$ cat config.mk
export PLATFORM = ihp-sg13g2
export DESIGN_NAME = mem_ctrl_burst
export DESIGN_NICKNAME = d
export VERILOG_FILES = /design/src/rtl/mem_ctrl_burst.sv
export SDC_FILE = /design/constraint.sdc
export NUM_CORES = 1
export LEC_CHECK = 0
export ABC_AREA = 0
export BUFFER_PORTS_ARGS = -buffer_cell sg13g2_buf_2
export CAP_MARGIN = 10
export CORE_AREA = 20 20 226 229
export DETAILED_ROUTE_END_ITERATION = 10
export DIE_AREA = 0 0 246 249
export GPL_TIMING_DRIVEN = 0
export PLACE_DENSITY = 0.82
export REMOVE_ABC_BUFFERS = 1
export SKIP_LAST_GASP = 1
export SLEW_MARGIN = 20
export SYNTH_ARGS = -nofsm -noshare
export SYNTH_HDL_FRONTEND = slang
export SYNTH_SLANG_ARGS = --single-unit
export TNS_END_PERCENT = 10
$ cat constraint.sdc
create_clock -name clk -period 2.1 [get_ports clk]
set_input_delay 0.105 -clock clk [delete_from_list [all_inputs] [get_ports clk]]
set_output_delay 0.105 -clock clk [all_outputs]
set_load 0.01 [all_outputs]
$ cat src/rtl/mem_ctrl_burst.sv
// mem_ctrl_burst: arbitrates the instruction-fetch and load/store channels
// onto one byte-serial RAM port. IF grants fetch a full line; LSB grants
// perform byte/half/word loads (with extension) or stores. Round-robin
// fairness, IO-aware store gating, pause/re-issue on rdy and flush handling.
module mem_ctrl_burst #(
    parameter int unsigned IF_LINE_BYTES = 4,
    parameter int unsigned ROB_WIDTH     = 4,
    parameter logic [31:0] IO_ADDR_MASK  = 32'h0003_0000
) (
    input  logic                       clk,
    input  logic                       rst,
    input  logic                       rdy,
    input  logic                       io_buffer_full,
    input  logic                       flush,
    input  logic [7:0]                 mem_din,
    output logic [7:0]                 mem_dout,
    output logic [31:0]                mem_a,
    output logic                       mem_wr,
    input  logic                       if_req,
    input  logic [31:0]                if_addr,
    output logic                       if_done,
    output logic [8*IF_LINE_BYTES-1:0] if_line,
    input  logic                       lsb_req,
    input  logic                       lsb_store,
    input  logic [1:0]                 lsb_width,
    input  logic                       lsb_signed,
    input  logic [31:0]                lsb_addr,
    input  logic [31:0]                lsb_val,
    input  logic [ROB_WIDTH-1:0]       lsb_rob_id,
    output logic                       lsb_done,
    output logic                       ld_valid,
    output logic [31:0]                ld_val,
    output logic [ROB_WIDTH-1:0]       ld_rob_id
);

    localparam int unsigned CNT_W = $clog2(IF_LINE_BYTES) + 1;

    localparam logic [1:0] ST_IDLE  = 2'd0;
    localparam logic [1:0] ST_IF_RD = 2'd1;
    localparam logic [1:0] ST_LS_RD = 2'd2;
    localparam logic [1:0] ST_LS_WR = 2'd3;

    // Sign/zero extension of a little-endian load of 1, 2 or 4 bytes.
    function automatic logic [31:0] load_extend(input logic [31:0] raw,
                                                input logic [1:0]  width,
                                                input logic        sgn);
        logic [31:0] res;
        case (width)
            2'd0:    res = {{24{sgn & raw[7]}}, raw[7:0]};
            2'd1:    res = {{16{sgn & raw[15]}}, raw[15:0]};
            default: res = raw;
        endcase
        return res;
    endfunction

    // IO region test: every mask bit must be set in the address.
    function automatic logic addr_is_io(input logic [31:0] addr);
        return ((addr & IO_ADDR_MASK) == IO_ADDR_MASK);
    endfunction

    logic [1:0]                 state_r;
    logic                       last_lsb_r;      // 1 = LSB was granted most recently
    logic [31:0]                addr_r;
    logic [1:0]                 width_r;
    logic                       signed_r;
    logic [31:0]                val_r;
    logic [ROB_WIDTH-1:0]       rob_r;
    logic                       io_r;
    logic [CNT_W-1:0]           nbytes_r;
    logic [CNT_W-1:0]           iss_r;           // bytes whose address has been issued
    logic [CNT_W-1:0]           cap_r;           // bytes captured (reads)
    logic                       addr_valid_r;    // mem_a this cycle is a live read address
    logic                       data_valid_r;    // mem_din this cycle belongs to byte cap_r
    logic [8*IF_LINE_BYTES-1:0] line_buf_r;

    logic                       if_pend_s;
    logic                       lsb_pend_s;
    logic                       grant_if_s;
    logic                       grant_lsb_s;
    logic [CNT_W-1:0]           lsb_n_s;
    logic                       last_byte_s;
    logic [31:0]                iss_addr_s;
    logic [7:0]                 wr_byte_s;
    logic [8*IF_LINE_BYTES-1:0] cap_line_s;

    // Arbitration: a channel's request is masked in its own done cycle; ties go round-robin.
    always_comb begin
        if_pend_s   = if_req  & ~if_done;
        lsb_pend_s  = lsb_req & ~lsb_done;
        grant_if_s  = 1'b0;
        grant_lsb_s = 1'b0;
        if (if_pend_s && lsb_pend_s) begin
            if (last_lsb_r) begin
                grant_if_s = 1'b1;
            end else begin
                grant_lsb_s = 1'b1;
            end
        end else if (lsb_pend_s) begin
            grant_lsb_s = 1'b1;
        end else if (if_pend_s) begin
            grant_if_s = 1'b1;
        end else begin
            grant_if_s  = 1'b0;
            grant_lsb_s = 1'b0;
        end
    end

    // Burst length, next issue address, outgoing store byte and last-capture flag.
    always_comb begin
        case (lsb_width)
            2'd0:    lsb_n_s = CNT_W'(1);
            2'd1:    lsb_n_s = CNT_W'(2);
            default: lsb_n_s = CNT_W'(4);
        endcase
        iss_addr_s  = addr_r + {{(32-CNT_W){1'b0}}, iss_r};
        last_byte_s = ((cap_r + CNT_W'(1)) == nbytes_r);
        case (iss_r[1:0])
            2'd0:    wr_byte_s = val_r[7:0];
            2'd1:    wr_byte_s = val_r[15:8];
            2'd2:    wr_byte_s = val_r[23:16];
            default: wr_byte_s = val_r[31:24];
        endcase
    end

    // Line buffer with the byte arriving on mem_din merged in at slot cap_r.
    always_comb begin
        cap_line_s = line_buf_r;
        for (int i = 0; i < int'(IF_LINE_BYTES); i++) begin
            if (cap_r == CNT_W'(i)) begin
                cap_line_s[8*i +: 8] = mem_din;
            end else begin
                cap_line_s[8*i +: 8] = line_buf_r[8*i +: 8];
            end
        end
    end

    // Main controller: grant, read pipeline with pause/re-issue, store sequencing.
    always_ff @(posedge clk) begin
        if (rst) begin
            state_r      <= ST_IDLE;
            last_lsb_r   <= 1'b0;
            addr_r       <= 32'h0;
            width_r      <= 2'd0;
            signed_r     <= 1'b0;
            val_r        <= 32'h0;
            rob_r        <= '0;
            io_r         <= 1'b0;
            nbytes_r     <= '0;
            iss_r        <= '0;
            cap_r        <= '0;
            addr_valid_r <= 1'b0;
            data_valid_r <= 1'b0;
            line_buf_r   <= '0;
            mem_a        <= 32'h0;
            mem_wr       <= 1'b0;
            mem_dout     <= 8'h00;
            if_done      <= 1'b0;
            if_line      <= '0;
            lsb_done     <= 1'b0;
            ld_valid     <= 1'b0;
            ld_val       <= 32'h0;
            ld_rob_id    <= '0;
        end else begin
            if_done  <= 1'b0;
            lsb_done <= 1'b0;
            ld_valid <= 1'b0;
            case (state_r)
                ST_IDLE: begin
                    mem_a        <= 32'h0;
                    mem_wr       <= 1'b0;
                    mem_dout     <= 8'h00;
                    addr_valid_r <= 1'b0;
                    data_valid_r <= 1'b0;
                    iss_r        <= '0;
                    cap_r        <= '0;
                    if (!flush && rdy && grant_lsb_s) begin
                        last_lsb_r <= 1'b1;
                        addr_r     <= lsb_addr;
                        width_r    <= lsb_width;
                        signed_r   <= lsb_signed;
                        val_r      <= lsb_val;
                        rob_r      <= lsb_rob_id;
                        io_r       <= addr_is_io(lsb_addr);
                        nbytes_r   <= lsb_n_s;
                        line_buf_r <= '0;
                        if (lsb_store) begin
                            state_r <= ST_LS_WR;
                            if (!(addr_is_io(lsb_addr) && io_buffer_full)) begin
                                mem_wr   <= 1'b1;
                                mem_a    <= lsb_addr;
                                mem_dout <= lsb_val[7:0];
                                iss_r    <= CNT_W'(1);
                            end
                        end else begin
                            state_r      <= ST_LS_RD;
                            mem_a        <= lsb_addr;
                            addr_valid_r <= 1'b1;
                            iss_r        <= CNT_W'(1);
                        end
                    end else if (!flush && rdy && grant_if_s) begin
                        last_lsb_r   <= 1'b0;
                        state_r      <= ST_IF_RD;
                        addr_r       <= if_addr;
                        io_r         <= 1'b0;
                        nbytes_r     <= CNT_W'(IF_LINE_BYTES);
                        line_buf_r   <= '0;
                        mem_a        <= if_addr;
                        addr_valid_r <= 1'b1;
                        iss_r        <= CNT_W'(1);
                    end
                end
                ST_IF_RD, ST_LS_RD: begin
                    if (flush) begin
                        // Speculative read is abandoned; partial data is dropped.
                        state_r      <= ST_IDLE;
                        mem_a        <= 32'h0;
                        addr_valid_r <= 1'b0;
                        data_valid_r <= 1'b0;
                    end else if (!rdy && !io_r) begin
                        // Drop anything in flight and rewind to the oldest uncaptured byte.
                        iss_r        <= cap_r;
                        addr_valid_r <= 1'b0;
                        data_valid_r <= 1'b0;
                    end else if (data_valid_r && last_byte_s) begin
                        state_r      <= ST_IDLE;
                        mem_a        <= 32'h0;
                        addr_valid_r <= 1'b0;
                        data_valid_r <= 1'b0;
                        line_buf_r   <= cap_line_s;
                        if (state_r == ST_IF_RD) begin
                            if_done <= 1'b1;
                            if_line <= cap_line_s;
                        end else begin
                            lsb_done  <= 1'b1;
                            ld_valid  <= 1'b1;
                            ld_val    <= load_extend(cap_line_s[31:0], width_r, signed_r);
                            ld_rob_id <= rob_r;
                        end
                    end else begin
                        // IO loads keep draining in-flight bytes while paused, never re-reading.
                        data_valid_r <= addr_valid_r;
                        if (data_valid_r) begin
                            line_buf_r <= cap_line_s;
                            cap_r      <= cap_r + CNT_W'(1);
                        end
                        if (rdy && (iss_r < nbytes_r)) begin
                            mem_a        <= iss_addr_s;
                            addr_valid_r <= 1'b1;
                            iss_r        <= iss_r + CNT_W'(1);
                        end else begin
                            addr_valid_r <= 1'b0;
                        end
                    end
                end
                ST_LS_WR: begin
                    // Stores are committed, so flush does not stop them.
                    if (!rdy) begin
                        mem_wr <= 1'b0;
                    end else if ((iss_r == '0) && io_r && io_buffer_full) begin
                        mem_wr <= 1'b0;
                    end else if (iss_r < nbytes_r) begin
                        mem_wr   <= 1'b1;
                        mem_a    <= iss_addr_s;
                        mem_dout <= wr_byte_s;
                        iss_r    <= iss_r + CNT_W'(1);
                    end else begin
                        state_r  <= ST_IDLE;
                        mem_wr   <= 1'b0;
                        mem_a    <= 32'h0;
                        mem_dout <= 8'h00;
                        lsb_done <= 1'b1;
                    end
                end
                default: begin
                    state_r <= ST_IDLE;
                end
            endcase
        end
    end

endmodule

$ cat ihp-sg13g2_excerpts/config.mk
# From ihp-sg13g2/config.mk (excerpt)
# A value set with ?= is a default, which the design's own settings replace.
export DONT_USE_CELLS += \
sg13g2_lgcp_1 \
sg13g2_sighold \
sg13g2_slgcp_1 \
sg13g2_dfrbp_2
export IO_PLACER_V ?= Metal2
export IO_PLACER_H ?= Metal3
export MIN_ROUTING_LAYER    ?= Metal2
export MAX_ROUTING_LAYER    ?= Metal5
$ cat ihp-sg13g2_excerpts/tech.lef
# From ihp-sg13g2/lef/sg13g2_tech.lef (excerpt)
LAYER Metal1
  TYPE ROUTING ;
  DIRECTION HORIZONTAL ;
  PITCH 0.42 ;
  WIDTH 0.16 ;
END Metal1
LAYER Metal2
  TYPE ROUTING ;
  DIRECTION VERTICAL ;
  PITCH 0.48 ;
  WIDTH 0.20 ;
END Metal2
LAYER Metal3
  TYPE ROUTING ;
  DIRECTION HORIZONTAL ;
  PITCH 0.42 ;
  WIDTH 0.20 ;
END Metal3
LAYER Metal4
  TYPE ROUTING ;
  DIRECTION VERTICAL ;
  PITCH 0.48 ;
  WIDTH 0.20 ;
END Metal4
LAYER Metal5
  TYPE ROUTING ;
  DIRECTION HORIZONTAL ;
  PITCH 0.42 ;
  WIDTH 0.20 ;
END Metal5
# From ihp-sg13g2/lef/sg13g2_stdcell.lef (excerpt)
SITE CoreSite
  CLASS CORE ;
  SIZE 0.48 BY 3.78 ;
END CoreSite
$ cat ihp-sg13g2_excerpts/setRC.tcl
# From ihp-sg13g2/setRC.tcl (excerpt)
# kohm/um and pF/um, for estimates until the routed wires are extracted.
set_layer_rc -layer Metal2 -resistance 2.53519E-03 -capacitance 1.69121E-04
set_layer_rc -layer Metal3 -resistance 1.54329E-03 -capacitance 1.82832E-04
set_layer_rc -layer Metal4 -resistance 6.31424E-04 -capacitance 1.66454E-04
set_layer_rc -layer Metal5 -resistance 6.84051E-04 -capacitance 8.57431E-05
set_wire_rc -signal -resistance 2.07259E-03 -capacitance 1.73072E-04
set_wire_rc -clock -resistance 2.48603E-03 -capacitance 1.44812E-04
$ cat ihp-sg13g2_excerpts/cells.lib
/* An excerpt, not the whole library; the values are those that the flow read. Cells: for some kinds
   of gate, the type with the most instances after synthesis of run 1. Some cells of the worst setup
   path after layout of run 1 are included. Delay tables are given for some arcs of that path, cut
   to the rows and columns near its slews and loads. Other cells, attributes and tables are omitted.
   */
/* ihp-sg13g2/lib/sg13g2_stdcell_typ_1p20V_25C.lib */
library (sg13g2_stdcell_typ_1p20V_25C) {
  delay_model : table_lookup;
  capacitive_load_unit (1,pf);
  leakage_power_unit : "1pW";
  time_unit : "1ns";
  voltage_unit : "1V";
  nom_temperature : 25;
  nom_voltage : 1.2;
  operating_conditions (sg13g2_stdcell_typ_1p20V_25C) {
    process : 1;
    temperature : 25;
    voltage : 1.2;
  }
  lu_table_template (TIMING_DELAY_7x7ds1) {
    variable_1 : input_net_transition;
    variable_2 : total_output_net_capacitance;
  }
  cell (sg13g2_a21oi_1) {
    area : 9.072;
    cell_leakage_power : 114.477;
    pin (Y) {
      direction : "output";
      function : "!((A1*A2)+B1)";
    }
    pin (A1) {
      direction : "input";
      capacitance : 0.00301392;
      rise_capacitance : 0.00298592;
      fall_capacitance : 0.00304192;
    }
    pin (A2) {
      direction : "input";
      capacitance : 0.00304949;
      rise_capacitance : 0.00309582;
      fall_capacitance : 0.00300316;
    }
    pin (B1) {
      direction : "input";
      capacitance : 0.00287829;
      rise_capacitance : 0.0029488;
      fall_capacitance : 0.00280779;
    }
  }
  cell (sg13g2_buf_1) {
    area : 7.2576;
    cell_leakage_power : 110.317;
    pin (X) {
      direction : "output";
      function : "A";
      timing () {
        related_pin : "A";
        timing_sense : positive_unate;
        timing_type : combinational;
        cell_rise (TIMING_DELAY_7x7ds1) {
          index_1 ("0.0186, 0.0966, 0.174");
          index_2 ("0.0234, 0.039, 0.0648, 0.108");
          values ( \
            "0.115315, 0.158891, 0.230819, 0.350969", \
            "0.149228, 0.192875, 0.26469, 0.385024", \
            "0.170779, 0.214343, 0.286279, 0.406452" \
          );
        }
      }
    }
    pin (A) {
      direction : "input";
      capacitance : 0.00226339;
      rise_capacitance : 0.00229273;
      fall_capacitance : 0.00223405;
    }
  }
  cell (sg13g2_dfrbpq_1) {
    area : 48.9888;
    cell_leakage_power : 510.516;
    pin (Q) {
      direction : "output";
      function : "IQ";
      timing () {
        related_pin : "CLK";
        timing_sense : non_unate;
        timing_type : rising_edge;
        cell_rise (TIMING_DELAY_7x7ds1) {
          index_1 ("0.0186, 0.0966");
          index_2 ("0.001, 0.0234");
          values ( \
            "0.156312, 0.221556", \
            "0.193883, 0.259702" \
          );
        }
      }
    }
    pin (CLK) {
      direction : "input";
      capacitance : 0.00276968;
      rise_capacitance : 0.00296935;
      fall_capacitance : 0.00253673;
    }
    pin (D) {
      direction : "input";
      capacitance : 0.00141962;
      rise_capacitance : 0.00140953;
      fall_capacitance : 0.00142972;
    }
    pin (RESET_B) {
      direction : "input";
      capacitance : 0.00508666;
      rise_capacitance : 0.00509659;
      fall_capacitance : 0.00507838;
    }
    ff (IQ,IQN) {
      clear : "RESET_B'";
      clocked_on : "CLK";
      next_state : "D";
    }
  }
  cell (sg13g2_mux2_2) {
    area : 19.9584;
    pin (X) {
      direction : "output";
      function : "(!S*A0)+(S*A1)";
      timing () {
        related_pin : "A0";
        timing_sense : positive_unate;
        timing_type : combinational;
        cell_fall (TIMING_DELAY_7x7ds1) {
          index_1 ("0.0186, 0.0966");
          index_2 ("0.001, 0.0468");
          values ( \
            "0.117344, 0.205617", \
            "0.150593, 0.239095" \
          );
        }
      }
    }
    pin (A0) {
      direction : "input";
      capacitance : 0.00277208;
      rise_capacitance : 0.00281155;
      fall_capacitance : 0.0027326;
    }
    pin (A1) {
      direction : "input";
      capacitance : 0.00287527;
      rise_capacitance : 0.00291488;
      fall_capacitance : 0.00283566;
    }
    pin (S) {
      direction : "input";
      capacitance : 0.00504218;
      rise_capacitance : 0.0050886;
      fall_capacitance : 0.00499575;
    }
  }
  cell (sg13g2_nand2_1) {
    area : 7.2576;
    cell_leakage_power : 81.2456;
    pin (Y) {
      direction : "output";
      function : "!(A*B)";
    }
    pin (A) {
      direction : "input";
      capacitance : 0.00288593;
      rise_capacitance : 0.00292764;
      fall_capacitance : 0.00284422;
    }
    pin (B) {
      direction : "input";
      capacitance : 0.00297812;
      rise_capacitance : 0.00309603;
      fall_capacitance : 0.0028602;
    }
  }
  cell (sg13g2_nand3b_1) {
    area : 12.7008;
    pin (Y) {
      direction : "output";
      function : "!(!A_N*B*C)";
      timing () {
        related_pin : "C";
        timing_sense : negative_unate;
        timing_type : combinational;
        cell_fall (TIMING_DELAY_7x7ds1) {
          index_1 ("0.174, 0.3294, 0.6408");
          index_2 ("0.001, 0.0234, 0.039");
          values ( \
            "0.10193, 0.253028, 0.347963", \
            "0.125252, 0.297875, 0.3982", \
            "0.156048, 0.372453, 0.48493" \
          );
        }
      }
    }
    pin (A_N) {
      direction : "input";
      capacitance : 0.00222256;
      rise_capacitance : 0.00225252;
      fall_capacitance : 0.00219259;
    }
    pin (B) {
      direction : "input";
      capacitance : 0.00297309;
      rise_capacitance : 0.00307879;
      fall_capacitance : 0.00286738;
    }
    pin (C) {
      direction : "input";
      capacitance : 0.00298984;
      rise_capacitance : 0.00311115;
      fall_capacitance : 0.00286853;
    }
  }
  cell (sg13g2_nor2_1) {
    area : 7.2576;
    cell_leakage_power : 82.9235;
    pin (Y) {
      direction : "output";
      function : "!(A+B)";
      timing () {
        related_pin : "B";
        timing_sense : negative_unate;
        timing_type : combinational;
        cell_fall (TIMING_DELAY_7x7ds1) {
          index_1 ("0.0186, 0.0966, 0.174");
          index_2 ("0.001, 0.0234");
          values ( \
            "0.0219387, 0.0737406", \
            "0.0431965, 0.119781", \
            "0.0545436, 0.154157" \
          );
        }
      }
    }
    pin (A) {
      direction : "input";
      capacitance : 0.00304068;
      rise_capacitance : 0.00301218;
      fall_capacitance : 0.00306918;
    }
    pin (B) {
      direction : "input";
      capacitance : 0.00291906;
      rise_capacitance : 0.00299277;
      fall_capacitance : 0.00284534;
    }
  }
  cell (sg13g2_nor3_1) {
    area : 9.072;
    pin (Y) {
      direction : "output";
      function : "!(A+B+C)";
      timing () {
        related_pin : "B";
        timing_sense : negative_unate;
        timing_type : combinational;
        cell_rise (TIMING_DELAY_7x7ds1) {
          index_1 ("0.0186, 0.0966, 0.174");
          index_2 ("0.001, 0.0234, 0.039");
          values ( \
            "0.0713288, 0.270165, 0.406929", \
            "0.0964829, 0.298894, 0.436026", \
            "0.112423, 0.325133, 0.462346" \
          );
        }
      }
    }
    pin (A) {
      direction : "input";
      capacitance : 0.00301098;
      rise_capacitance : 0.00297013;
      fall_capacitance : 0.00305182;
    }
    pin (B) {
      direction : "input";
      capacitance : 0.00302226;
      rise_capacitance : 0.00301265;
      fall_capacitance : 0.00303188;
    }
    pin (C) {
      direction : "input";
      capacitance : 0.00289876;
      rise_capacitance : 0.00297618;
      fall_capacitance : 0.00282134;
    }
  }
  cell (sg13g2_or2_1) {
    area : 9.072;
    pin (X) {
      direction : "output";
      function : "(A+B)";
      timing () {
        related_pin : "B";
        timing_sense : positive_unate;
        timing_type : combinational;
        cell_fall (TIMING_DELAY_7x7ds1) {
          index_1 ("0.0186, 0.0966");
          index_2 ("0.0234, 0.039");
          values ( \
            "0.150795, 0.186651", \
            "0.183621, 0.219802" \
          );
        }
      }
    }
    pin (A) {
      direction : "input";
      capacitance : 0.00246875;
      rise_capacitance : 0.0024593;
      fall_capacitance : 0.00247819;
    }
    pin (B) {
      direction : "input";
      capacitance : 0.00229712;
      rise_capacitance : 0.00234896;
      fall_capacitance : 0.00224527;
    }
  }
}
[Yosys cells after proc, flatten, opt, wreduce, memory -nomap -nowiden]
Index checks and enable logic that the tools add are counted.
Storage, ports and cells
  register bits after elaboration: 230
  input bits: 119
  output and inout port bits: 112
Operators by class
  $add $sub $neg: 3
  order comparisons: 1
  equal/unequal tests: 27
  mux-type cells: 102
  bitwise logic cells: 11
  reduce and logical (&&, ||, !) cells: 35
Operators with widths (count)
  32-bit 2-to-1 mux: 19
  32-bit case mux with 2 select lines: 2
  32-bit case mux with 3 select lines: 1
  8-bit 2-to-1 mux: 10
  3-bit 2-to-1 mux: 15
  1-bit 2-to-1 mux: 37
  32-bit by 3-bit adder with 32-bit output: 1
  8-bit case mux with 3 select lines: 1
  5-bit AND reduction: 4
  3-bit != test, second input constant: 6
  2-bit 2-to-1 mux: 8
  2-bit != test, second input constant: 8
  8-bit case mux with 2 select lines: 1
  3-bit case mux with 2 select lines: 2
  6-bit AND reduction: 2
  1-bit logical AND: 10
  3-bit case mux with 3 select lines: 1
  2-bit by 1-bit equality test with 1-bit output, second input constant: 4
  2-bit equality test, second input constant: 4
  2-bit zero test: 4
  1-bit case mux with 2 select lines: 4
  1-bit NOT: 7
  3-bit by 1-bit adder with 3-bit output, second input constant: 2
  3-bit by 2-bit equality test with 1-bit output, second input constant: 2
  14 further kinds: 24

[Longest topological paths before layout]
Gate-level depths: netlist of run 1.
  depth after elaboration: 9
  depth in mapped cells: 11

[Worst setup path before layout of run 1]
Ideal clock, no wire load.
  path type: register -> register
  start point: register cap_r[1]
  end point: register if_line[10]
  setup time: 0.128 ns
  arrival time: 1.372 ns
  required time: 1.972 ns
  path slack: 0.600 ns
  cell stages (with the launch flop): 10
  period minus slack after synthesis: 1.500 ns
  cells stage by stage: dfrbpq_1 -> buf_16 -> xnor2_1 -> mux2_2 -> or2_1 -> buf_4 -> nor4_2 -> buf_8 -> nor2_2 -> nor3_2
On the way
  longest elaborated chain between the ends: 4
Ends and longest elaborated chain
  start, declared: RTL line 71  | logic [CNT_W-1:0] cap_r;
  start signal, assigned: RTL line 244  | cap_r <= cap_r + CNT_W'(1);
  3-bit by 1-bit adder with 3-bit output: RTL line 116  | last_byte_s = ((cap_r + CNT_W'(1)) == nbytes_r);
  3-bit equality test: RTL line 116
  1-bit logical AND: RTL line 224  | end else if (data_valid_r && last_byte_s) begin
  5-bit AND reduction (no source line)
  end signal, assigned: RTL line 232  | if_line <= cap_line_s;
  end, declared: RTL line 22  | output logic [8*IF_LINE_BYTES-1:0] if_line,
Several ways; a longest one is shown, not always the timed one.
A chain may end at the register's enable or synchronous reset.

[Worst setup path in the final report of run 1]
  start point: register cap_r[0]
  end point: register if_line[0]
Same word-level chain as after synthesis.

[The excerpt's cells in the synthesized netlist of run 1]
Cells by type
  nor2_1: count 232, area 1683.8 um2
  dfrbpq_1: count 230, area 11267.4 um2
  nand2_1: count 144, area 1045.1 um2
  a21oi_1: count 141, area 1279.2 um2
  buf_1: count 79, area 573.4 um2
  nor3_1: count 54, area 489.9 um2
  or2_1: count 6, area 54.4 um2
  nand3b_1: count 4, area 50.8 um2
  mux2_2: count 1, area 20.0 um2
  types not in the excerpt (27): count 544, area 6560.7 um2
  all cells: count 1435, area 23024.6 um2

[Cell delays on the worst setup path of the routed design of run 1]
Loads are pin plus wire capacitance. Wire resistance can move a delay away from a plain table lookup.
Start of the path
  path type: register -> register
  launch clock arrival: 0.2863 ns
Arc by arc
  dfrbpq_1: arc CLK to Q, transitions rise to rise, wire delay to the input 0.0000 ns, input transition 0.0247 ns, fanout 3, load 0.0163 pF, arc delay 0.2036 ns
  buf_1: arc A to X, transitions rise to rise, wire delay to the input 0.0002 ns, input transition 0.0741 ns, fanout 8, load 0.0442 pF, arc delay 0.1973 ns
  nand3b_1: arc C to Y, transitions rise to fall, wire delay to the input 0.0006 ns, input transition 0.1850 ns, fanout 1, load 0.0061 pF, arc delay 0.1384 ns
  mux2_2: arc A0 to X, transitions fall to fall, wire delay to the input 0.0001 ns, input transition 0.0862 ns, fanout 4, load 0.0169 pF, arc delay 0.1767 ns
  or2_1: arc B to X, transitions fall to fall, wire delay to the input 0.0002 ns, input transition 0.0561 ns, fanout 7, load 0.0331 pF, arc delay 0.1885 ns
  nor4_2: arc B to Y, transitions fall to rise, wire delay to the input 0.0007 ns, input transition 0.1140 ns, fanout 1, load 0.0090 pF, arc delay 0.1836 ns
  buf_1: arc A to X, transitions rise to rise, wire delay to the input 0.0002 ns, input transition 0.1425 ns, fanout 5, load 0.0457 pF, arc delay 0.2236 ns
  buf_2: arc A to X, transitions rise to rise, wire delay to the input 0.0000 ns, input transition 0.1912 ns, fanout 8, load 0.0600 pF, arc delay 0.2123 ns
  buf_2: arc A to X, transitions rise to rise, wire delay to the input 0.0011 ns, input transition 0.1297 ns, fanout 8, load 0.0660 pF, arc delay 0.2016 ns
  nor2_1: arc B to Y, transitions rise to fall, wire delay to the input 0.0021 ns, input transition 0.1413 ns, fanout 1, load 0.0039 pF, arc delay 0.0613 ns
  nor3_1: arc B to Y, transitions fall to rise, wire delay to the input 0.0000 ns, input transition 0.0410 ns, fanout 1, load 0.0039 pF, arc delay 0.1048 ns
End of the path
  arrival time: 2.1834 ns
  required time: 2.2476 ns
  path slack: 0.0642 ns

==> results of run 1 <==
## Yosys cell counts (all sizes together)
cell / n
nor2: 252
dfrbpq: 230
nand2: 145
a21oi: 144
buf: 131
nor3: 84
o21ai: 77
inv: 67
mux2: 60
a22oi: 52
a221oi: 38
xnor2: 34
and2: 23
nand4: 23
nand3: 16
xor2: 9
mux4: 8
nor2b: 8
and4: 7
or2: 6
and3: 5
nand2b: 4
nand3b: 4
nor4: 4
a21o: 3
tiehi: 1
## area by class of cell
type	instances	share of cell area [%]
tie	230	5.73
sequential	230	38.7
clock buffer	41	5.71
clock inverter	1	0.0249
inverter	67	1.25
multi-input combinational	1006	35.0
timing repair buffer	437	13.6
## power by group
| part | switching (mW) | internal, mW |
|---|---|---|
| Combinational | 0.400 | 0.285 |
| Sequential | 0.0539 | 6.09 |
| Clock | 1.33 | 2.53 |
| Total | 1.79 | 8.90 |
## per-layer routing
layer | share of wire (%) | GRT usage, % | vias to the layer above
Metal1 | - | - | 6011
Metal5 | 0.0087 | 0 | -
Metal4 | 4.9 | 0.899 | 2
Metal3 | 43 | 18.4 | 378
Metal2 | 52 | 30.6 | 5632
## state kept, by name, summed over array words and instances, names as in the netlist, 2 cells and up
| register | cells |
|---|---|
| line_buf_r | 32 |
| width_r | 2 |
| val_r | 32 |
| mem_a | 32 |
| addr_r | 32 |
| ld_rob_id | 4 |
| cap_r | 3 |
| iss_r | 3 |
| state_r | 2 |
| if_line | 32 |
| rob_r | 4 |
| ld_val | 32 |
| mem_dout | 8 |
| nbytes_r | 3 |
## tightest hold or removal path: cells and delay by family
kind,cells,cell delay (ns)
AOI/OAI and AO/OA,1,0.06
buffers and inverters,1,0.07
and+or+nand+nor,1,0.04
## logic make-up (layout without fill, tap and decap cells)
kind of cell	Yosys count	count (layout)
flip-flops	230	230
other	1	230
multiplexers	68	68
AND/OR/NAND/NOR	581	581
buffers and inverters	198	546
AO/OA/AOI/OAI	314	314
XOR/XNOR	43	43
## per-stage QoR
stage,power [mW],area [µm²],utilization (%)
2_1_floorplan,6.51,23500,-
3_3_place_gp,6.75,25600,61.0
3_5_place_dp,6.80,26700,63.8
4_1_cts,10.7,29100,69.4
5_1_grt,10.9,29100,69.5
6_report,10.7,29100,69.5
## path summary, 6_finish.rpt
path | from | end | slack, ns
max | cap_r[0]$_SDFFE_PP0P_ | if_line[0]$_SDFFE_PP0P_ | 0.06
min | lsb_val[6] | val_r[6]$_SDFFE_PP0P_ | 0.03
max reg2reg | cap_r[0]$_SDFFE_PP0P_ | if_line[0]$_SDFFE_PP0P_ | 0.06
min reg2reg | line_buf_r[21]$_SDFFE_PP0P_ | line_buf_r[21]$_SDFFE_PP0P_ | 0.29
## what timing repair did
action / 4_1_cts / 5_1_grt
pin swaps: 4 / 2
hold buffers: 38 / 0
gates resized for setup: 8 / 12
setup buffers: 4 / 3
endpoints found under the hold margin: 39 / 0
setup endpoints to repair: 81 / 57
==> impl_metrics.tcl, run 1 <==
set metrics [dict create \
    worst-path-stages 10 \
    antenna_cells 0 \
    skew_ns 0.00791 \
    worstMarginPinSlew_ns 0.403 \
    crit_type "flip-flop to flip-flop" \
    layout.nets 2129 \
    antenna_found_initial 0 \
    regArea_um2 11300 \
    area_growth_pct 26.5 \
    nFillCells 1956 \
    wl_metal4_mm 2.81 \
    path_clk_slew_ns 0.02 \
    setup_viol 0 \
    required_ns 2.25 \
    drive_gt1_share_pct 17.3 \
    wl_metal2_mm 29.8 \
    cts_tree "built" \
    firstDrtPassIters 5 \
    cts_buffer_depth 3 \
    numClockSinks 230 \
    viasPerCell 5.98 \
    final_cells 2012 \
    whs_path_depth 3 \
    htree_levels 3 \
    die_h_um 249 \
    period_minus_slack_ns 2.04 \
    clockRootBuffer "buf_8" \
    critPathMaxFanout 8 \
    path_cells "buf_1 -> nand3b_1 -> mux2_2 -> or2_1 -> nor4_2 -> buf_1 -> buf_2 -> buf_2 -> nor2_1 -> nor3_1" \
    gp_congestion 0.579 \
    synth_area_leaders "dfrbpq_1, nor2_1, a21oi_1, mux2_1, nand2_1" \
    initial_core_util_pct 54.9 \
    synthSimpleGateAreaFrac_pct 21.6 \
    slowest_stage "buf_1" \
    muxShareOfSynthArea_pct 6.06 \
    cp_top_family "buffers and inverters" \
    rsz0062_at_grt "true" \
    drv_slew 0 \
    finalWorstSetupSlack_ns 0.0642 \
    grt_max_degree 9 \
    synth.yosys.seq_area_share_pct 48.9 \
    rr_worst_depth 10 \
    drt-initial-drc-count 843 \
    synthXorXnorAreaFrac_pct 2.71 \
    io_buffers 230 \
    dpl.hpwl_mm 44.1 \
    hold_slack_ns 0.0257 \
    synth_compound_area_share_pct 13.8 \
    grt_pass1_vias 12400 \
    placed_cells 1925 \
    clk_latency_ns 0.29 \
    critPathLaunchType "flip-flop" \
    ys_ff_latch 230 \
    maxSlewHeadroom_pct 83.9 \
    grt_use_total_pct 12.1 \
    synthCells 1435 \
    powerDensity_nw_per_um2 367 \
    drcViolationCount 0 \
    timing.final.crit_share_pct 96.9 \
    hp-class "input port to flip-flop" \
    syn_area_um2 23000 \
    layout_commonest_cell "buf_2" \
    drv_fanout 0 \
    synth_largest_area_cell "dfrbpq_1" \
    synth_comb_area_leader "simple AND/OR/NAND/NOR gates" \
    power_leakage_nw 982 \
    hold_violations 0 \
    critPathMaxStageDelay_ns 0.22 \
    cts_buffers 38 \
    maxCapViolations 0 \
    die_w_um 246 \
    end_kind "flip-flop" \
    syn_area_per_cell_um2 16.0 \
    fmax_mhz 491 \
    dr_total_vias 12000 \
    grt.overflow.total 0 \
    io_pins 231 \
    ir_worst_vdd_v 0.00591 \
    die_area_um2 61300 \
    multi_input_area_um2 10200 \
    drt_wl_total_mm 57.2 \
    yosys_warnings 1 \
    most-common-layout-cells "buf_2, nor2_1, dfrbpq_1, tiehi, buf_1" \
    wire_per_inst_um 28.4 \
    crit_buf_inv 4 \
    core_area_um2 41900 \
    grt_pass1_wl_mm 87.0 \
    synth_top_area_share_pct 48.9 \
    ant_nets 0 \
    rows 54 \
    dr_wl_metal3_mm 24.6 \
    worstPathArrival_ns 2.18 \
    yosysUniqueCellTypes 36 \
    fin_setup_tns_ns 0 \
    place_ws_ns -0.360 \
    outcome "finished clean" \
    taps 0 \
]
(Power assumes the default switching activity.)
==> inputs of run 2 (changes only) <==
--- a/config.mk
+++ b/config.mk
@@ -8,12 +8,13 @@
 export ABC_AREA = 0
 export BUFFER_PORTS_ARGS = -buffer_cell sg13g2_buf_2
 export CAP_MARGIN = 10
-export CORE_AREA = 20 20 226 229
+export CORE_AREA = 20 20 217 239
 export DETAILED_ROUTE_END_ITERATION = 10
-export DIE_AREA = 0 0 246 249
+export DIE_AREA = 0 0 237 259
 export GPL_TIMING_DRIVEN = 0
 export PLACE_DENSITY = 0.82
 export REMOVE_ABC_BUFFERS = 1
+export SKIP_CTS_REPAIR_TIMING = 1
 export SKIP_LAST_GASP = 1
 export SLEW_MARGIN = 20
 export SYNTH_ARGS = -nofsm -noshare
==> run 2 against run 1 <==
Effect of this change:
- die area is 0.21% higher
- critical path depth is 1 lower
- flip-flop and latch count stayed put
- hold slack worse by 0.016 ns
- worst setup slack worse by 0.038 ns
- clock-buffer cell count stayed put
- highest routed layer unchanged
- non-clock buffer count is 7 higher
- final area is 0.19% higher
- cell count is 0.35% higher
- sequential power hardly changed
- critical endpoint is now mem_a[3]$_SDFFE_PP0P_
- fmax is 1.9% lower
- largest power group unchanged
- core utilization is 0.64 points lower
==> impl_metrics.tcl, run 2 (synthesis results as in run 1) <==
set metrics [dict create \
    final_cell_area_um2 29200 \
    required_ns 2.24 \
    clk_latency_ns 0.30 \
    die_area_um2 61400 \
    worstMarginPinSlew_ns 0.417 \
    placed_area_um2 26700 \
    layout.nets 2136 \
    grt_use_total_pct 12.0 \
    whs_path_depth 3 \
    rows 57 \
    path_clk_slew_ns 0.03 \
    reg2reg_slack_ns 0.03 \
    die_w_um 237 \
    grt.overflow.total 0 \
    drt-initial-drc-count 899 \
    rsz0062_at_grt "true" \
    dpl.hpwl_mm 45.2 \
    htree_levels 3 \
    io_buffers 230 \
    grt_pass1_vias 11700 \
    maxCapViolations 0 \
    cts_tree "built" \
    dr_wl_metal3_mm 25.1 \
    end_kind "flip-flop" \
    hold_violations 0 \
    ir_worst_vdd_v 0.00650 \
    min_from "lsb_val[0]" \
    clockRootBuffer "buf_8" \
    ant_nets 0 \
    hp-class "input port to flip-flop" \
    antenna_cells 0 \
    cts_buffer_depth 3 \
    dr_total_vias 12100 \
    drive_gt1_share_pct 17.2 \
    layout_commonest_cell "buf_2" \
    drv_slew 0 \
    timing.final.crit_share_pct 98.8 \
    gp_congestion 0.534 \
    worstPathArrival_ns 2.22 \
    rr_worst_depth 9 \
    drcViolationCount 0 \
    most-common-layout-cells "buf_2, nor2_1, tiehi" \
    grt_max_degree 9 \
    wl_metal4_mm 3.45 \
    io_pins 231 \
    fmax_mhz 482 \
    wl_metal2_mm 30.1 \
    viasPerCell 6.00 \
    cts_buffers 38 \
    core_area_um2 42400 \
    numClockSinks 230 \
    powerDensity_nw_per_um2 367 \
    power_leakage_nw 1010 \
    period_minus_slack_ns 2.07 \
    critPathLaunchType "flip-flop" \
    grt_pass1_wl_mm 84.6 \
    outcome "finished clean" \
    taps 0 \
    antenna_found_initial 0 \
    drt_wl_total_mm 58.7 \
    drv_fanout 0 \
    firstDrtPassIters 5 \
    r2r_end "mem_a[3]$_SDFFE_PP0P_" \
    area_growth_pct 26.7 \
    critPathMaxFanout 8 \
    initial_core_util_pct 54.3 \
    reg2reg_from "state_r[1]$_SDFFE_PP0P_" \
    skew_ns 0.00776 \
    hold_slack_ns 0.00953 \
    hold_path_end "val_r[0]$_SDFFE_PP0P_" \
    die_h_um 259 \
    crit_type "flip-flop to flip-flop" \
    wire_per_inst_um 29.1 \
    setup_viol 0 \
    maxSlewHeadroom_pct 83.4 \
]
## run 2: report_power, final
group          internal, mW  switching (mW)  total [mW]
Combinational         0.284           0.401       0.686
Clock                  2.53            1.34        3.87
Sequential             6.09          0.0544        6.14
## run 2: layout make-up
type	instances	area, µm²
fillers	2005	13200
flip-flops and latches	230	11300
multi-input cells	1006	10200
repair buffers	444	4020
tie cells	230	1670
clock buffers	41	1660
inverters	67	365
clock inverters	1	7.26
## run 2: per-stage QoR
step / setup WS (ns) / std cells / power, mW / setup TNS [ns] / utilization, %
2_1_floorplan: -0.596 / 1533 / 6.51 / -20.77 / -
3_3_place_gp: -1.81 / 1763 / 6.75 / -220.38 / 60.3
3_5_place_dp: -0.379 / 1927 / 6.81 / -8.08 / 63.1
4_1_cts: -0.406 / 1969 / 10.6 / -8.84 / 67.0
5_1_grt: -0.0941 / 2019 / 10.9 / -0.516 / 68.8
6_report: 0.0258 / 2019 / 10.7 / 0 / 68.8
## run 2: worst max path at each step
| stage | to | startpoint |
|---|---|---|
| 3_5_place_dp | mem_a[29]$_SDFFE_PP0P_ | iss_r[0]$_SDFFE_PP0P_ |
| 4_1_cts | mem_a[29]$_SDFFE_PP0P_ | iss_r[0]$_SDFFE_PP0P_ |
| 5_1_grt | ld_val[6]$_SDFFE_PP0P_ | cap_r[0]$_SDFFE_PP0P_ |
| 6_report | mem_a[3]$_SDFFE_PP0P_ | state_r[1]$_SDFFE_PP0P_ |
| 3_3_place_gp | line_buf_r[18]$_SDFFE_PP0P_ | rst |
| 2_1_floorplan | mem_a[0]$_SDFFE_PP0P_ | iss_r[0]$_SDFFE_PP0P_ |
## run 2: layer usage
metal / global-route usage, % / part of all wire [%] / up-vias
Metal1: - / - / 6033
Metal4: 0.571 / 5.9 / 15
Metal3: 18.5 / 43 / 523
Metal2: 30.2 / 51 / 5534
Metal5: 0 / 0.12 / -
## run 2: critical path, stage by stage (launching register included)
cell	delay [ns]
dfrbpq_1	0.18
buf_1	0.16
inv_1	0.19
nand2_1	0.21
nor3_1	0.13
buf_1	0.23
buf_1	0.27
buf_1	0.27
o21ai_1	0.11
a221oi_1	0.17
==> inputs of run 3 (changes only) <==
--- a/config.mk
+++ b/config.mk
@@ -11,7 +11,6 @@
 export CORE_AREA = 20 20 217 239
 export DETAILED_ROUTE_END_ITERATION = 10
 export DIE_AREA = 0 0 237 259
-export GPL_TIMING_DRIVEN = 0
 export PLACE_DENSITY = 0.82
 export REMOVE_ABC_BUFFERS = 1
 export SKIP_CTS_REPAIR_TIMING = 1
==> run 3 against run 2 <==
Effect of this change:
- register-to-register slack improved by 0.21 ns
- wire length is 10% lower
- core utilization down 0.27 points
- critical path depth stayed put
- clock power about the same
- critical path type unchanged
- highest routed layer unchanged
==> impl_metrics.tcl, run 3 (synthesis results as in run 1) <==
set metrics [dict create \
    required_ns 2.24 \
    grt_use_total_pct 11.1 \
    gp_congestion 0.535 \
    critPathMaxFanout 8 \
    die_area_um2 61400 \
    io_buffers 230 \
    min_from "lsb_val[7]" \
    layout.nets 2121 \
    place_ws_ns 0.282 \
    wl_metal2_mm 28.3 \
    whs_path_depth 3 \
    drcViolationCount 0 \
    hold_path_end "val_r[7]$_SDFFE_PP0P_" \
    critPathLaunchType "flip-flop" \
    dr_wl_metal3_mm 22.3 \
    io_pins 231 \
    initial_core_util_pct 54.3 \
    path_clk_slew_ns 0.03 \
    drv_slew 0 \
    taps 0 \
    die_w_um 237 \
    fin_util_pct 68.5 \
    rsz0062_at_grt "false" \
    ant_nets 0 \
    grt_max_degree 9 \
    firstDrtPassIters 4 \
    power_leakage_nw 1010 \
    drt_wl_total_mm 52.9 \
    viasPerCell 5.83 \
    htree_levels 3 \
    top_layer "Metal5" \
    grt_pass1_vias 11600 \
    crit_type "flip-flop to flip-flop" \
    clk_latency_ns 0.29 \
    dpl.hpwl_mm 41.8 \
    grt.overflow.total 0 \
    ir_worst_vdd_v 0.00645 \
    cts_buffer_depth 3 \
    r2r_end "mem_a[9]$_SDFFE_PP0P_" \
    die_h_um 259 \
    powerDensity_nw_per_um2 367 \
    setup_viol 0 \
    maxCapViolations 0 \
    period_minus_slack_ns 1.86 \
    reg2reg_slack_ns 0.24 \
    worstPathArrival_ns 2.00 \
    antenna_found_initial 0 \
    hp-class "input port to flip-flop" \
    wire_per_inst_um 26.4 \
    rows 57 \
    wl_metal4_mm 2.26 \
    timing.final.crit_share_pct 88.7 \
    drive_gt1_share_pct 17.2 \
    drv_fanout 0 \
    core_area_um2 42400 \
    reg2reg_from "iss_r[2]$_SDFFE_PP0P_" \
    fmax_mhz 537 \
    hold_violations 0 \
    finalWorstSetupSlack_ns 0.237 \
    cts_tree "built" \
    area_growth_pct 26.2 \
    dr_total_vias 11700 \
    cts_buffers 38 \
    antenna_cells 0 \
    most-common-layout-cells "buf_2, nor2_1, dfrbpq_1, tiehi, buf_1" \
    clockRootBuffer "buf_8" \
    grt_pass1_wl_mm 79.9 \
    worstMarginPinSlew_ns 0.447 \
    outcome "finished clean" \
    drt-initial-drc-count 660 \
    numClockSinks 230 \
    rr_worst_depth 9 \
    end_kind "flip-flop" \
    maxSlewHeadroom_pct 82.2 \
    skew_ns 0.00981 \
    layout_commonest_cell "buf_2" \
]
==> run 3: stage by stage <==
stage	TNS, ns	power, mW	cells	hold slack, ns	instance area, µm²
2_1_floorplan	-20.77	6.51	1533	0.158	23500
3_3_place_gp	0	6.78	1927	0.275	26800
3_5_place_dp	0	6.80	1927	0.279	26800
4_1_cts	0	10.6	1969	-0.0382	28500
5_1_grt	0	10.9	2004	0.00173	29100
6_report	0	10.7	2004	0.0109	29100
==> run 3: how the worst max path moves through the flow <==
stage	start	to	slack, ns	cells past startpoint
2_1_floorplan	iss_r[0]$_SDFFE_PP0P_	mem_a[0]$_SDFFE_PP0P_	-0.60	6
3_3_place_gp	iss_r[2]$_SDFFE_PP0P_	mem_a[25]$_SDFFE_PP0P_	0.42	9
3_5_place_dp	iss_r[2]$_SDFFE_PP0P_	mem_a[9]$_SDFFE_PP0P_	0.28	9
4_1_cts	iss_r[2]$_SDFFE_PP0P_	mem_a[9]$_SDFFE_PP0P_	0.26	9
5_1_grt	iss_r[2]$_SDFFE_PP0P_	mem_a[9]$_SDFFE_PP0P_	0.12	9
6_report	iss_r[2]$_SDFFE_PP0P_	mem_a[9]$_SDFFE_PP0P_	0.24	9
==> run 3: layer usage <==
metal	global-route usage, %	vias up
Metal4	0.257	4
Metal1	-	6003
Metal5	0	-
Metal2	28.5	5299
Metal3	16.7	375
==> run 3: report_power, final <==
part / internal (mW) / switching [mW] / total [mW]
registers: 6.09 / 0.0558 / 6.14
clock network: 2.53 / 1.32 / 3.85
logic: 0.286 / 0.386 / 0.672
==> run 3: critical path, cell delays in order, from the launching register on <==
cell      delay (ns)
dfrbpq_1        0.24
buf_1           0.16
nand3b_1        0.10
and3_1          0.13
o21ai_1         0.06
o21ai_1         0.38
buf_2           0.23
buf_1           0.16
nor2_1          0.08
a221oi_1        0.17
==> run 3: cell type report <==
cell class / count / area, µm²
Clock inverter: 1 / 7.26
Timing Repair Buffer: 429 / 3920
Multi-Input combinational cell: 1006 / 10200
Clock buffer: 41 / 1660
Tie cell: 230 / 1670
Fill cell: 2001 / 13300
Sequential cell: 230 / 11300
Inverter: 67 / 365
